===== config.mk =====
export PLATFORM = ihp-sg13g2
export DESIGN_NAME = mandelbrot_frame_sequencer
export DESIGN_NICKNAME = d
export VERILOG_FILES = /design/src/rtl/mandelbrot_frame_sequencer.sv
export SDC_FILE = /design/constraint.sdc
export NUM_CORES = 1
export LEC_CHECK = 0
export BUFFER_PORTS_ARGS = -buffer_cell sg13g2_buf_2
export CAP_MARGIN = 20
export CORE_MARGIN = 25
export CORE_UTILIZATION = 35
export CTS_CLUSTER_SIZE = 6
export DETAILED_ROUTE_END_ITERATION = 12
export GPL_TIMING_DRIVEN = 0
export PLACE_DENSITY = 0.66
export SLEW_MARGIN = 20
export SYNTH_ARGS = -nofsm -noshare
export SYNTH_HDL_FRONTEND = slang
export SYNTH_SLANG_ARGS = --single-unit

===== constraint.sdc =====
create_clock -name clk -period 3.5 [get_ports clk]
set_clock_uncertainty 0.1 [all_clocks]
set_input_delay 0.7 -clock clk [delete_from_list [all_inputs] [get_ports clk]]
set_output_delay 0.7 -clock clk [all_outputs]
set_load 0.05 [all_outputs]

===== src/rtl/mandelbrot_frame_sequencer.sv =====
// mandelbrot_frame_sequencer
//   Steps the Mandelbrot engine across a cols x rows pixel grid. For each pixel it
//   drives the engine cr/ci, pulses eng_run, waits for the engine's busy flag to fall,
//   and then hands the iteration count to the framebuffer over a valid/ready link.
//   cr advances by step along a row. ci decreases by step per row, so the top row
//   is produced first.
//
// Ports
//   clk, reset          system clock, asynchronous active-high reset
//   start, abort        frame start (IDLE only) / synchronous frame abort
//   cfg_cr0/ci0/step    origin and per-pixel increment, two's complement
//   cfg_cols/rows       frame dimensions, latched at start
//   eng_run/cr/ci       engine launch pulse and pixel coordinates
//   eng_running/ctr     engine busy flag and iteration count
//   frame_start         one-cycle pulse at the beginning of a frame
//   pix_valid/ready     pixel handshake, with pix_data and pix_last
//   busy, done          sequencer active / one-cycle frame-complete pulse
module mandelbrot_frame_sequencer #(
    parameter int BITWIDTH = 11,
    parameter int CTRWIDTH = 7,
    parameter int DIMWIDTH = 8
) (
    input  logic                clk,
    input  logic                reset,
    input  logic                start,
    input  logic                abort,
    input  logic [BITWIDTH-1:0] cfg_cr0,
    input  logic [BITWIDTH-1:0] cfg_ci0,
    input  logic [BITWIDTH-1:0] cfg_step,
    input  logic [DIMWIDTH-1:0] cfg_cols,
    input  logic [DIMWIDTH-1:0] cfg_rows,
    output logic                eng_run,
    output logic [BITWIDTH-1:0] eng_cr,
    output logic [BITWIDTH-1:0] eng_ci,
    input  logic                eng_running,
    input  logic [CTRWIDTH-1:0] eng_ctr,
    output logic                frame_start,
    output logic                pix_valid,
    input  logic                pix_ready,
    output logic [CTRWIDTH-1:0] pix_data,
    output logic                pix_last,
    output logic                busy,
    output logic                done
);

    typedef enum logic [1:0] {
        S_IDLE,
        S_LAUNCH,
        S_WAIT,
        S_EMIT
    } state_t;

    state_t              state_q, state_d;
    logic [DIMWIDTH-1:0] col_q, col_d;
    logic [DIMWIDTH-1:0] row_q, row_d;
    logic [DIMWIDTH-1:0] cols_q, cols_d;
    logic [DIMWIDTH-1:0] rows_q, rows_d;
    logic [BITWIDTH-1:0] cr0_q, cr0_d;
    logic [BITWIDTH-1:0] step_q, step_d;
    logic [BITWIDTH-1:0] eng_cr_q, eng_cr_d;
    logic [BITWIDTH-1:0] eng_ci_q, eng_ci_d;
    logic                seen_hi_q, seen_hi_d;
    logic                running_q, running_d;
    logic [CTRWIDTH-1:0] pix_data_q, pix_data_d;
    logic                frame_start_q, frame_start_d;
    logic                done_q, done_d;

    logic                last_col;
    logic                last_row;

    assign last_col = (col_q == cols_q - DIMWIDTH'(1));
    assign last_row = (row_q == rows_q - DIMWIDTH'(1));

    always_comb begin
        state_d       = state_q;
        col_d         = col_q;
        row_d         = row_q;
        cols_d        = cols_q;
        rows_d        = rows_q;
        cr0_d         = cr0_q;
        step_d        = step_q;
        eng_cr_d      = eng_cr_q;
        eng_ci_d      = eng_ci_q;
        seen_hi_d     = seen_hi_q;
        running_d     = eng_running;
        pix_data_d    = pix_data_q;
        frame_start_d = 1'b0;
        done_d        = 1'b0;

        case (state_q)
            S_IDLE: begin
                if (start) begin
                    if ((cfg_cols != '0) && (cfg_rows != '0)) begin
                        cols_d        = cfg_cols;
                        rows_d        = cfg_rows;
                        cr0_d         = cfg_cr0;
                        step_d        = cfg_step;
                        col_d         = '0;
                        row_d         = '0;
                        eng_cr_d      = cfg_cr0;
                        eng_ci_d      = cfg_ci0;
                        frame_start_d = 1'b1;
                        state_d       = S_LAUNCH;
                    end else begin
                        // Empty frame: report completion without touching the engine.
                        done_d = 1'b1;
                    end
                end
            end
            S_LAUNCH: begin
                seen_hi_d = 1'b0;
                state_d   = S_WAIT;
            end
            S_WAIT: begin
                if (eng_running) begin
                    seen_hi_d = 1'b1;
                end
                // Falling edge of eng_running, qualified by having seen it high
                // for this pixel so a stale low-to-low never completes early.
                if (seen_hi_q && running_q && !eng_running) begin
                    pix_data_d = eng_ctr;
                    state_d    = S_EMIT;
                end
            end
            S_EMIT: begin
                if (pix_ready) begin
                    if (last_col && last_row) begin
                        done_d  = 1'b1;
                        state_d = S_IDLE;
                    end else if (!last_col) begin
                        col_d    = col_q + DIMWIDTH'(1);
                        eng_cr_d = eng_cr_q + step_q;
                        state_d  = S_LAUNCH;
                    end else begin
                        col_d    = '0;
                        row_d    = row_q + DIMWIDTH'(1);
                        eng_cr_d = cr0_q;
                        eng_ci_d = eng_ci_q - step_q;
                        state_d  = S_LAUNCH;
                    end
                end
            end
            default: state_d = S_IDLE;
        endcase

        // Abort overrides everything, including a handshake in the same cycle.
        if (abort && (state_q != S_IDLE)) begin
            state_d = S_IDLE;
            done_d  = 1'b0;
        end
    end

    always_ff @(posedge clk or posedge reset) begin
        if (reset) begin
            state_q       <= S_IDLE;
            col_q         <= '0;
            row_q         <= '0;
            cols_q        <= '0;
            rows_q        <= '0;
            cr0_q         <= '0;
            step_q        <= '0;
            eng_cr_q      <= '0;
            eng_ci_q      <= '0;
            seen_hi_q     <= 1'b0;
            running_q     <= 1'b0;
            pix_data_q    <= '0;
            frame_start_q <= 1'b0;
            done_q        <= 1'b0;
        end else begin
            state_q       <= state_d;
            col_q         <= col_d;
            row_q         <= row_d;
            cols_q        <= cols_d;
            rows_q        <= rows_d;
            cr0_q         <= cr0_d;
            step_q        <= step_d;
            eng_cr_q      <= eng_cr_d;
            eng_ci_q      <= eng_ci_d;
            seen_hi_q     <= seen_hi_d;
            running_q     <= running_d;
            pix_data_q    <= pix_data_d;
            frame_start_q <= frame_start_d;
            done_q        <= done_d;
        end
    end

    assign eng_run     = (state_q == S_LAUNCH);
    assign pix_valid   = (state_q == S_EMIT);
    assign pix_last    = (state_q == S_EMIT) && last_col && last_row;
    assign busy        = (state_q != S_IDLE);
    assign eng_cr      = eng_cr_q;
    assign eng_ci      = eng_ci_q;
    assign pix_data    = pix_data_q;
    assign frame_start = frame_start_q;
    assign done        = done_q;

endmodule


==> After elaboration in Yosys (flattened, before gate mapping) <==
Index checks and enable logic that the tools add are counted.
{ "totals": {"elab_cells": 95, "ram_bits": 0, "out_inout_bits": 35, "mem_count": 0, "latch_bits": 0, "ff_bits": 89, "mem_bits_ro": 0} }
{ "op_classes": {"n_reduce_logical": 20, "n_shift": 0, "magnitude_cmp": 0, "mul": 0, "add_sub_neg": 6, "eq_ne": 15, "n_bitwise": 0, "div_mod_pow": 0, "muxes": 40} }
{ "op_table": {"columns": ["operator", "count"], "rows": [
  ["two-way mux 11 bit", 10],
  ["two-way mux 8 bit", 8],
  ["case mux 11 bit (2 select lines)", 2],
  ["case mux 8 bit (2 select lines)", 2],
  ["adder 8 x 1 -> 8 bit (second input constant)", 2],
  ["== test 8 bit", 2],
  ["nonzero test 8 bit", 2],
  ["subtractor 8 x 1 -> 8 bit (second input constant)", 2],
  ["adder 11 bit", 1],
  ["subtractor 11 bit", 1],
  ["two-way mux 1 bit", 10],
  ["two-way mux 2 bit", 5],
  ["inequality test 3 bit (second input constant)", 3],
  ["inequality test 2 bit (second input constant)", 4],
  ["case mux 2 bit (4 select lines)", 1],
  ["logical AND 1 bit", 7],
  ["AND reduction 6 bit", 1],
  ["nonzero test 2 bit", 3],
  ["AND reduction 5 bit", 1],
  ["== test 2 bit (second input constant)", 2],
  ["inequality test 2 x 1 -> 1 bit (second input constant)", 2],
  ["case mux 1 bit (2 select lines)", 2],
  ["AND reduction 2 bit", 2],
  ["AND reduction 4 bit", 1],
  ["other kinds (5)", 5]
]} }

==> Logic depth before layout (Yosys ltp) <==
Gate-level depths: netlist of the first run.
{ "logic_depth": {"ltp_word": 7, "depth_mapped": 13, "mapped_depth_nobuf": 9} }

==> Least setup slack after synthesis of the first run <==
OpenSTA, ideal clock, no wires.
{ "synth_path": {"kind": "register to output", "startpoint": "reg cols_q[0]", "endpoint": "out pix_last", "required_ns": 2.700, "path_slack_ns": 1.174, "t_arrival_ns": 1.526, "path_stages_with_launch": 7, "cell_sequence": "dfrbpq_1 > nor4_2 > xor2_1 > a21oi_1 > o21ai_1 > nand3_1 > nor3_1"} }
{ "synth_between": {"elab_chain_len": 4} }
{ "synth_lines": {"columns": ["item", "line_no", "source"], "rows": [
  ["from (decl)", "56", "logic [DIMWIDTH-1:0] cols_q, cols_d;"],
  ["from (signal assigned)", "173", "cols_q <= cols_d;"],
  ["subtractor 8 x 1 -> 8 bit", "71", "assign last_col = (col_q == cols_q - DIMWIDTH'(1));"],
  ["== test 8 bit", "71", null],
  ["logical AND 1 bit (2 in series)", "189", "assign pix_last = (state_q == S_EMIT) && last_col && last_row;"],
  ["to (decl)", "41", "output logic pix_last,"]
]} }
No other way between the ends.

==> Final worst setup path of the first run <==
Ends and elaborated chain as after synthesis.

==> results.md, run 1 <==
- Die extent in x: 219 um
- Number of global-route vias before repair: 5,100
- Inserted Clock Buffers: 17
- GPL Wtd Cong: 0.523
- Multi-input gate area: 4970 um2
- CP Class: register to output pin
- Main combinational cell family by area after synthesis: simple AND/OR/NAND/NOR gates
- Num ports: 97
- Final WL: 23.4 mm
- Reg2reg path depth: 13
- CTS tree: done
- PortBufs: 96
- CP arrival: 2.05 ns
- Leakage power: 1070 nW
- FF-to-FF setup slack: 0.78 ns
- Hold Violations, Final: 0
- Final period util: 81.3%
- Crit-path slowest cell: nand3_1
- Post-synthesis xor/xnor area fraction: 7.00%
- Starting Density: 35.6%
- Top Family by Delay on Critical Path: simple AND/OR/NAND/NOR gates
- Post-Syn Area: 9950 um2
- Worst r2r dst: eng_ci[0]$_DFFE_PP0P_
- Max Clk Rate: 0.351 GHz
- Power per cell area: 446 nW/um2
- Compound-cell area share of the yosys netlist: 14.0%
- Post-CTS resize count: 0
- # Max-Cap Violations: 0
- Worst r2r src: cols_q[0]$_DFFE_PP0P_
- CP Buf/Inv Count: 1
- Via density: 6.26
- Synthesis-stage register bit count: 89
- Relative slew slack: 86.1%
- Slew @ Worst Pin: 0.348 ns
- CP Data Required Time: 2.70 ns
- Post-DR wirelength/cell: 29.0 um
- Layout filler cell count: 1,738
- Register area: 4360 um2
- Buffer count from post-CTS setup fixing: 0
- Die ar.: 47,800 um2
- Mux share of post-synthesis cell area: 7.29%
- Max-slew violations: 0
- Core footprint: 27,900 um2
- Initial antenna violation count: 0
- Syn Inst Count: 645
- Setup TNS: 0 ns
- Dpl hpwl: 18.9 mm
- Unrepaired setup endpoints after global routing: no
- Final ANT Viol Nets: 0
- Max incr delay on CP: 0.32 ns
- Nets: 863
- Failing checks: fanout limit
- FP Rows: 44
- Distinct cells, synth: 30
- Clock root buffer: buf_8
- DRC violations left: 0
- Die height: 219 um
- Layout area overhead: 19.7%
- Overall via count from detail_route: 5,046
- Hold Crit Depth: 2
- Clock transition at path regs: 0.03 ns
- Tap cells: 0
- Total power: 5.31 mW
- Hold WC Path Type: register to register
- Crit. End Element: output pin
- 1st-iter DRT viols: 166
- GR Overflow Total: 0
- Min-delay src: cr0_q[9]$_DFFE_PP0P_
- Sequential fraction of the synthesis area: 43.8%
- Post-layout instance area: 11,900 um2
- CTS Buffer Depth: 2
- Warnings, synthesis: 1
- Mean Syn Cell Area: 15.4 um2
- Share of cells above drive strength 1: 15.4%
- Crit-path cells: nor4_2 > xor2_1 > a21oi_1 > o21ai_1 > nand3_1 > nor3_1 > buf_2
- Peak VDD IR: 9.40 mV
- Pre-antenna DRT Iters: 4
- Min Tclk post-route: 2.85 ns
- Top_reg_cell synth: dfrbpq_1
- Antenna fix cells: 0
- Post-CTS Hold Buffers: 0
- Syn Nets: 707
- Max-fanout violation count: 1
- First-pass GRT wire length: 35.2 mm
- Simple-gate area share of the yosys netlist: 21.6%
- H-tree levels: 4
- Placed Instance Area: 11,100 um2
- Final setup viols: 0
- Total Routing Usage GR: 6.54%
- Worst Path Max Fanout: 5
- Worst skew pair latency: 0.30 ns
- Clock sink count: 89
- Worst hold endpoint: cr0_q[9]$_DFFE_PP0P_
- Status: finished with violations
- Startpoint types: register
- Pin count of the biggest net entering global routing: 17
power breakdown:
group	internal [mW]	switching [mW]	total [mW]
Clock	0.690	0.325	1.02
Combinational	0.870	1.30	2.17
Sequential	1.93	0.190	2.12
Total	3.49	1.82	5.31
sequential cells by signal (all words and copies together) (netlist names):
| name | flops |
|---|---|
| running_q | 1 |
| seen_hi_q | 1 |
| cols_q | 8 |
| step_q | 11 |
| done | 1 |
| row_q | 8 |
| frame_start | 1 |
| pix_data | 7 |
| eng_cr | 11 |
| rows_q | 8 |
| state_q | 2 |
| cr0_q | 11 |
| eng_ci | 11 |
| col_q | 8 |
worst max path at each step:
stage                          startpoint                    end  slack [ns]  depth (start not counted)
CTS                 cols_q[0]$_DFFE_PP0P_               pix_last        0.63                          7
global route        cols_q[0]$_DFFE_PP0P_               pix_last        0.41                          7
global placement                    reset  cols_q[2]$_DFFE_PP0P_        0.23                          2
finish              cols_q[0]$_DFFE_PP0P_               pix_last        0.65                          7
floorplan                           reset   col_q[0]$_DFFE_PP0P_        0.95                          1
detailed placement            cfg_cols[7]  eng_ci[0]$_DFFE_PP0P_        0.42                         16
Yosys cell counts, types with 20 or more instances:
| master | instances | area share (%) |
|---|---|---|
| a21oi_1 | 30 | 2.7 |
| nand2_1 | 63 | 4.6 |
| a22oi_1 | 20 | 2.2 |
| nand3_1 | 21 | 1.9 |
| buf_1 | 39 | 2.8 |
| nor3_1 | 20 | 1.8 |
| nor2_1 | 49 | 3.6 |
| inv_1 | 37 | 2.0 |
| mux2_1 | 40 | 7.3 |
| xnor2_1 | 33 | 4.8 |
| dfrbpq_1 | 89 | 44 |
| o21ai_1 | 65 | 5.9 |
metal layers:
metal / part of all wire [%] / routed length [um] / global-route usage (%) / vias up
Metal5: 0 / 0 / 0 / -
Metal4: 3.6 / 838 / 0.119 / 0
Metal2: 53 / 12300 / 16.3 / 2311
Metal1: - / - / - / 2612
Metal3: 44 / 10300 / 10.4 / 123
final cells by class:
class,instances,share of cell area (%)
Multi-Input combinational cell,471,41.7
Sequential cell,89,36.6
Timing Repair Buffer,137,9.81
Clock buffer,17,6.29
Buffer,48,3.55
Inverter,37,1.69
Clock inverter,7,0.320
cells by family after synthesis:
family | count (synthesis)
compound gates | 138
xor+xnor | 48
buf+inv | 85
flops | 89
mux | 40
simple gates | 245
metrics by stage:
stage               instances  hold slack, ns  util, %  setup slack, ns
floorplan                 645           0.162        -            0.954
global route              806           0.215     42.6            0.411
finish                    806           0.186     42.6            0.655
global placement          741           0.177     38.7            0.231
detailed placement        782           0.179     39.8            0.421
CTS                       806           0.188     42.6            0.630
layout by cell type (no fill, tap or decap), drive strengths merged, types with 12 or more instances in the layout:
cell,n
mux2,40
xnor2,33
a21oi,31
o21ai,65
nor3,20
nor2,49
nor4,13
buf,202
and2,18
nand3,21
nor2b,18
inv,44
xor2,15
dfrbpq,89
a22oi,20
a21o,12
nand2,63
tightest hold or removal path, delay by kind of cell, from the launching register on:
family	cells	cell delay (ns)
flip-flops	1	0.17
AO/OA/AOI/OAI	1	0.04
AND/OR/NAND/NOR	1	0.03
Note: power is estimated with default switching activity, not from simulation.
==> run 2, diff against run 1 <==
--- a/config.mk
+++ b/config.mk
@@ -5,6 +5,7 @@
 export SDC_FILE = /design/constraint.sdc
 export NUM_CORES = 1
 export LEC_CHECK = 0
+export ABC_AREA = 1
 export BUFFER_PORTS_ARGS = -buffer_cell sg13g2_buf_2
 export CAP_MARGIN = 20
 export CORE_MARGIN = 25
@@ -12,7 +13,7 @@
 export CTS_CLUSTER_SIZE = 6
 export DETAILED_ROUTE_END_ITERATION = 12
 export GPL_TIMING_DRIVEN = 0
-export PLACE_DENSITY = 0.66
+export PLACE_DENSITY = 0.68
 export SLEW_MARGIN = 20
 export SYNTH_ARGS = -nofsm -noshare
 export SYNTH_HDL_FRONTEND = slang
==> constraint.sdc (replaced) <==
create_clock -name clk -period 2.3 [get_ports clk]
set_clock_uncertainty 0.1 [all_clocks]
set_input_delay 0.46 -clock clk [delete_from_list [all_inputs] [get_ports clk]]
set_output_delay 0.46 -clock clk [all_outputs]
set_load 0.05 [all_outputs]
==> results.md, run 2 <==
- Die height: 214 um
- Die extent in x: 214 um
- Placed Cells: 758
- Startpoint types: register
- FP Rows: 43
- Mean Syn Cell Area: 15.1 um2
- Warnings, synthesis: 1
- Inserted Clock Buffers: 17
- Clock transition at path regs: 0.03 ns
- Sequential fraction of the synthesis area: 46.3%
- Main combinational cell family by area after synthesis: simple AND/OR/NAND/NOR gates
- CTS Buffer Depth: 2
- Distinct cells, synth: 31
- Compound-cell area share of the yosys netlist: 11.3%
- Final period util: 98.8%
- CP arrival: 1.71 ns
- Worst Path Max Fanout: 2
- Leakage power: 992 nW
- CP Data Required Time: 1.74 ns
- First-pass GRT wire length: 32.5 mm
- Antenna fix cells: 0
- GR Overflow Total: 0
- Starting Density: 35.5%
- Syn Nets: 688
- FF-to-FF setup slack: 0.10 ns
- Crit. End Element: output pin
- Flop pwr share: 41.5%
- Dpl hpwl: 17.2 mm
- Status: finished with violations
- Worst skew pair latency: 0.30 ns
- Post-layout instance area: 11,700 um2
- 1st-iter DRT viols: 227
- CP Launch Point: rows_q[0]$_DFFE_PP0P_
- Most frequent cells in the layout: buf_2 (108), nand2_1 (102), dfrbpq_1 (84)
- Total Routing Usage GR: 6.43%
- Clock root buffer: buf_8
- Syn Inst Count: 626
- Simple-gate area share of the yosys netlist: 21.8%
- Layout filler cell count: 1,624
- Slew @ Worst Pin: 0.309 ns
- Power per cell area: 676 nW/um2
- Die ar.: 45,800 um2
- Unrepaired setup endpoints after global routing: yes
- Commonest cells in the netlist: nand2_1 (103), dfrbpq_1 (89), inv_1 (72), nor2_1 (58), o21ai_1 (55)
- Post-synthesis xor/xnor area fraction: 6.47%
- Commonest non-fill, non-tap cell in the layout: buf_2
- Clock sink count: 89
- Top_reg_cell synth: dfrbpq_1
- Synth area leaders: dfrbpq_1 (46%), nand2_1 (7.9%), mux2_1 (6.9%)
- Post-synth top area share: 46.3%
- Hold WC Path Type: input pin to register
- Overall via count from detail_route: 4,605
- Worst r2r dst: row_q[6]$_DFFE_PP0P_
- Num ports: 97
- Max-fanout violation count: 1
- Min Tclk post-route: 2.27 ns
- # Max-Cap Violations: 0
- Relative slew slack: 87.7%
- Hold Violations, Final: 0
- DR WL Metal4: 297 um
- Post-CTS Hold Buffers: 0
- Reg2reg path depth: 18
- Share of cells above drive strength 1: 21.8%
- Layout area overhead: 24.6%
- Post-Syn Area: 9420 um2
- Max Clk Rate: 0.440 GHz
- Number of global-route vias before repair: 4,707
- Via density: 5.68
- Final setup viols: 0
- Routed wl Metal3: 9.75 mm
- GPL Wtd Cong: 0.513
- Combinational share of power: 39.0%
- Placed Instance Area: 10,600 um2
- Peak VDD IR: 7.33 mV
- Post-DR wirelength/cell: 26.8 um
- Non-filler instance count after layout: 811
- Tap cells: 0
- Switch Pwr: 2.63 mW
- Final WL: 21.7 mm
- Synthesis-stage register bit count: 89
- Final ANT Viol Nets: 0
- Post-synth top area cell: dfrbpq_1
- Nets: 868
- Pre-antenna DRT Iters: 4
- Core footprint: 26,500 um2
- Most frequent cell after synthesis: nand2_1
- CTS tree: done
- Mux share of post-synthesis cell area: 6.93%
- Clk pwr share: 19.5%
- Wire length on Metal2: 11.7 mm
- PortBufs: 96
- Initial antenna violation count: 0
- H-tree levels: 4
- Failing checks: fanout limit
- Worst setup path end: pix_last
- Worst r2r src: cols_q[0]$_DFFE_PP0P_
- CP Class: register to output pin
- Switching fraction of total power: 33.1%
- Max-slew violations: 0
- Pin count of the biggest net entering global routing: 17
- DRC violations left: 0
- Int Pwr: 5.31 mW
run 2: changes by cell type in the layout (fill, tap and decap cells not counted), sizes merged, moves of 12 or more:
| cell | before | now |
|---|---|---|
| a21oi | 31 | 45 |
| and2 | 18 | 4 |
| inv | 44 | 81 |
| nand2 | 63 | 116 |
| nor2 | 49 | 61 |
| nor3 | 20 | 8 |
run 2: final cells by class:
class,instances,area (um2),area share [%]
Clock buffer,17,749,6.38
Multi-Input combinational cell,442,4440,37.8
Clock inverter,7,38.1,0.324
Timing Repair Buffer,161,1460,12.4
Inverter,74,415,3.54
Sequential cell,89,4370,37.2
Buffer,21,270,2.30
run 2: power by group through the flow:
stage	Sequential [mW]	Clock [mW]	Combinational, mW
after floorplan	3.63	0	1.85
after global placement	3.31	0	2.86
after detailed placement	3.32	0	2.97
after CTS	3.30	1.56	3.04
after global routing	3.36	1.63	3.42
final	3.30	1.55	3.10
run 2: cell families (layout without fill, tap and decap cells):
| group | after synthesis | count (layout) |
|---|---|---|
| AO/OA/AOI/OAI | 114 | 114 |
| multiplexers | 36 | 36 |
| flip-flops | 89 | 89 |
| buffers and inverters | 95 | 280 |
| AND/OR/NAND/NOR | 250 | 250 |
| XOR/XNOR | 42 | 42 |
run 2: worst min path at each step:
stage          depth (start not counted)  slack (ns)                  from                   end
6_report                               1        0.16           eng_running   running_q$_DFF_PP0_
5_1_grt                                1        0.13           eng_running   running_q$_DFF_PP0_
4_1_cts                                1        0.14           eng_running   running_q$_DFF_PP0_
3_5_place_dp                           2        0.18  row_q[4]$_DFFE_PP0P_  row_q[4]$_DFFE_PP0P_
3_3_place_gp                           2        0.17  col_q[5]$_DFFE_PP0P_  col_q[5]$_DFFE_PP0P_
2_1_floorplan                          2        0.16  col_q[5]$_DFFE_PP0P_  col_q[5]$_DFFE_PP0P_
run 2: worst max-delay path: stages, from the launching register on:
cell and delay (ns):
dfrbpq_2 0.18, nor2_2 0.07, nand2_2 0.06, nor2_2 0.07, inv_2 0.04, nor3_2 0.09
inv_2 0.05, nor2_2 0.05, xnor2_1 0.09, nand4_1 0.10, buf_2 0.11, nor3_2 0.10
buf_1 0.11, nand2_2 0.07, nor3_2 0.10, buf_8 0.12
run 2: per-stage QoR:
step	setup TNS, ns	utilization [%]	hold WS (ns)	setup slack, ns	power [mW]
6_report	0	44.3	0.162	0.0266	7.94
5_1_grt	-0.463	44.3	0.133	-0.101	8.40
4_1_cts	0	43.8	0.141	0.00396	7.90
3_5_place_dp	-17.49	39.8	0.182	-0.815	6.28
3_3_place_gp	0	38.8	0.174	0.0793	6.17
2_1_floorplan	0	-	0.164	0.176	5.48
run 2: layer usage:
metal   GRT usage (%)  share of wire, %  up-vias
Metal5              0             0.014        -
Metal1              -                 -     2470
Metal3           10.6                45       72
Metal2           15.6                54     2061
Metal4              0               1.4        2
run 2: repair_timing:
action,CTS,global route
pin swaps,6,14
resized for setup,24,21
setup buffers,23,9
setup endpoints to repair,29,28
==> run 3, diff against run 2 <==
--- a/config.mk
+++ b/config.mk
@@ -8,6 +8,7 @@
 export ABC_AREA = 1
 export BUFFER_PORTS_ARGS = -buffer_cell sg13g2_buf_2
 export CAP_MARGIN = 20
+export CORE_ASPECT_RATIO = 0.5
 export CORE_MARGIN = 25
 export CORE_UTILIZATION = 35
 export CTS_CLUSTER_SIZE = 6
==> results.md, run 3 (synthesized netlist as in run 2, its figures left out) <==
- Max-slew violations: 0
- Relative slew slack: 87.0%
- Slew @ Worst Pin: 0.326 ns
- Most frequent cells in the layout: buf_2 (103), nand2_1 (101), dfrbpq_1 (84)
- Min Tclk post-route: 2.34 ns
- Setup WS post-layout: -0.0440 ns
- Total Routing Usage GR: 6.27%
- Die extent in x: 282 um
- Post-layout instance area: 12,000 um2
- Worst r2r src: rows_q[0]$_DFFE_PP0P_
- DR WL Metal4: 594 um
- # Max-Cap Violations: 0
- Commonest non-fill, non-tap cell in the layout: buf_2
- CP arrival: 1.78 ns
- Failing checks: fanout limit, setup timing
- CP Class: register to output pin
- DRC violations left: 0
- Leakage power: 974 nW
- Inserted Clock Buffers: 17
- Clock sink count: 89
- Final ANT Viol Nets: 0
- FP Rows: 30
- Hold WC Path Type: input pin to register
- Die height: 166 um
- Tap cells: 0
- Starting Density: 35.9%
- 1st-iter DRT viols: 273
- Final period util: 102%
- Max Clk Rate: 0.427 GHz
- Antenna fix cells: 0
- Final setup viols: 2
- Overall via count from detail_route: 4,740
- CP Launch Point: rows_q[0]$_DFFE_PP0P_
- Worst r2r dst: state_q[0]$_DFFE_PP0P_
- Layout filler cell count: 1,540
- Clock root buffer: buf_8
- Core footprint: 26,200 um2
- Placed Instance Area: 10,600 um2
- Power per cell area: 676 nW/um2
- Pin count of the biggest net entering global routing: 17
- Dpl hpwl: 17.5 mm
- Pre-antenna DRT Iters: 4
- Non-filler instance count after layout: 827
- Peak VDD IR: 5.45 mV
- Hold Violations, Final: 0
- Unrepaired setup endpoints after global routing: yes
- Final WL: 22.8 mm
- CP Data Required Time: 1.74 ns
- Layout area overhead: 27.0%
- Clock transition at path regs: 0.03 ns
- Reg2reg path depth: 26
- Routed wl Metal3: 9.20 mm
- Placed Cells: 759
- Startpoint types: register
- Status: finished with violations
- CTS Buffer Depth: 2
- FF-to-FF setup slack: -0.04 ns
- Crit. End Element: output pin
- Max-fanout violation count: 1
- Worst Path Max Fanout: 4
- Pre-CTS WS: -0.900 ns
- PortBufs: 96
- Via density: 5.73
- Die ar.: 46,800 um2
- GPL Wtd Cong: 0.460
- Number of global-route vias before repair: 4,704
- First-pass GRT wire length: 33.7 mm
- Post-DR wirelength/cell: 27.6 um
- Worst skew pair latency: 0.30 ns
- CTS tree: done
- H-tree levels: 4
- Worst setup path end: pix_last
- Wire length on Metal2: 13.0 mm
- Initial antenna violation count: 0
- GR Overflow Total: 0
- Share of cells above drive strength 1: 21.3%
- Num ports: 97
- Nets: 884
==> run 3: cell count changes in the layout (fill, tap and decap cells not counted), sizes merged <==
cell | before | now
buf | 199 | 215
==> run 3: report_power, final <==
group	switching, mW	internal, mW	total (mW)
clock	0.491	1.05	1.54
combinational	1.87	1.39	3.25
sequential	0.337	2.96	3.30
total	2.69	5.40	8.09
==> run 3: routing by layer <==
metal,vias up,GRT usage (%),part of all wire (%)
Metal1,2506,-,-
Metal3,98,9.47,40
Metal4,0,0,2.6
Metal2,2136,16.4,57
Metal5,-,0,0
==> run 3: final cells by class <==
| class | count | area (um2) | area share [%] |
|---|---|---|---|
| Multi-Input combinational cell | 442 | 4440 | 37.1 |
| Sequential cell | 89 | 4370 | 36.5 |
| Buffer | 21 | 270 | 2.26 |
| Inverter | 74 | 415 | 3.47 |
| Timing Repair Buffer | 177 | 1690 | 14.1 |
| Clock buffer | 17 | 749 | 6.26 |
| Clock inverter | 7 | 38.1 | 0.318 |
==> run 3: timing repair <==
| item | 4_1_cts | 5_1_grt |
|---|---|---|
| pin swaps | 7 | 17 |
| setup endpoints to repair | 30 | 35 |
| setup buffers | 26 | 20 |
| hold buffers | 0 | 0 |
| resized for setup | 24 | 30 |
==> run 3: worst min path at each step <==
stage                                     from  slack (ns)              endpoint  cells after the start
final                              eng_running        0.16   running_q$_DFF_PP0_                      1
after global routing               eng_running        0.13   running_q$_DFF_PP0_                      1
after CTS                          eng_running        0.14   running_q$_DFF_PP0_                      1
after detailed placement  row_q[4]$_DFFE_PP0P_        0.19  row_q[4]$_DFFE_PP0P_                      2
after global placement    col_q[5]$_DFFE_PP0P_        0.17  col_q[5]$_DFFE_PP0P_                      2
after floorplan           col_q[5]$_DFFE_PP0P_        0.16  col_q[5]$_DFFE_PP0P_                      2
==> run 3: worst max-delay path, stage by stage (launching register included) <==
cell and delay, ns:
dfrbpq_2 0.19, nor2_2 0.08, nand2_2 0.07, nor2_2 0.07
inv_2 0.04, nor3_2 0.11, inv_2 0.06, nor2_2 0.05
xnor2_1 0.09, nand4_1 0.12, buf_2 0.11, nor3_2 0.12
nand2_2 0.08, buf_2 0.09, nor3_2 0.10, buf_8 0.12
==> run 3: through the flow <==
stage | setup TNS [ns] | hold slack [ns] | util (%) | total power [mW]
finish | -0.0878 | 0.162 | 45.6 | 8.09
global route | -1.37 | 0.126 | 45.6 | 8.54
CTS | 0 | 0.144 | 44.4 | 7.94
detailed placement | -18.44 | 0.187 | 40.3 | 6.31
global placement | 0 | 0.174 | 39.2 | 6.16
floorplan | 0 | 0.164 | - | 5.48
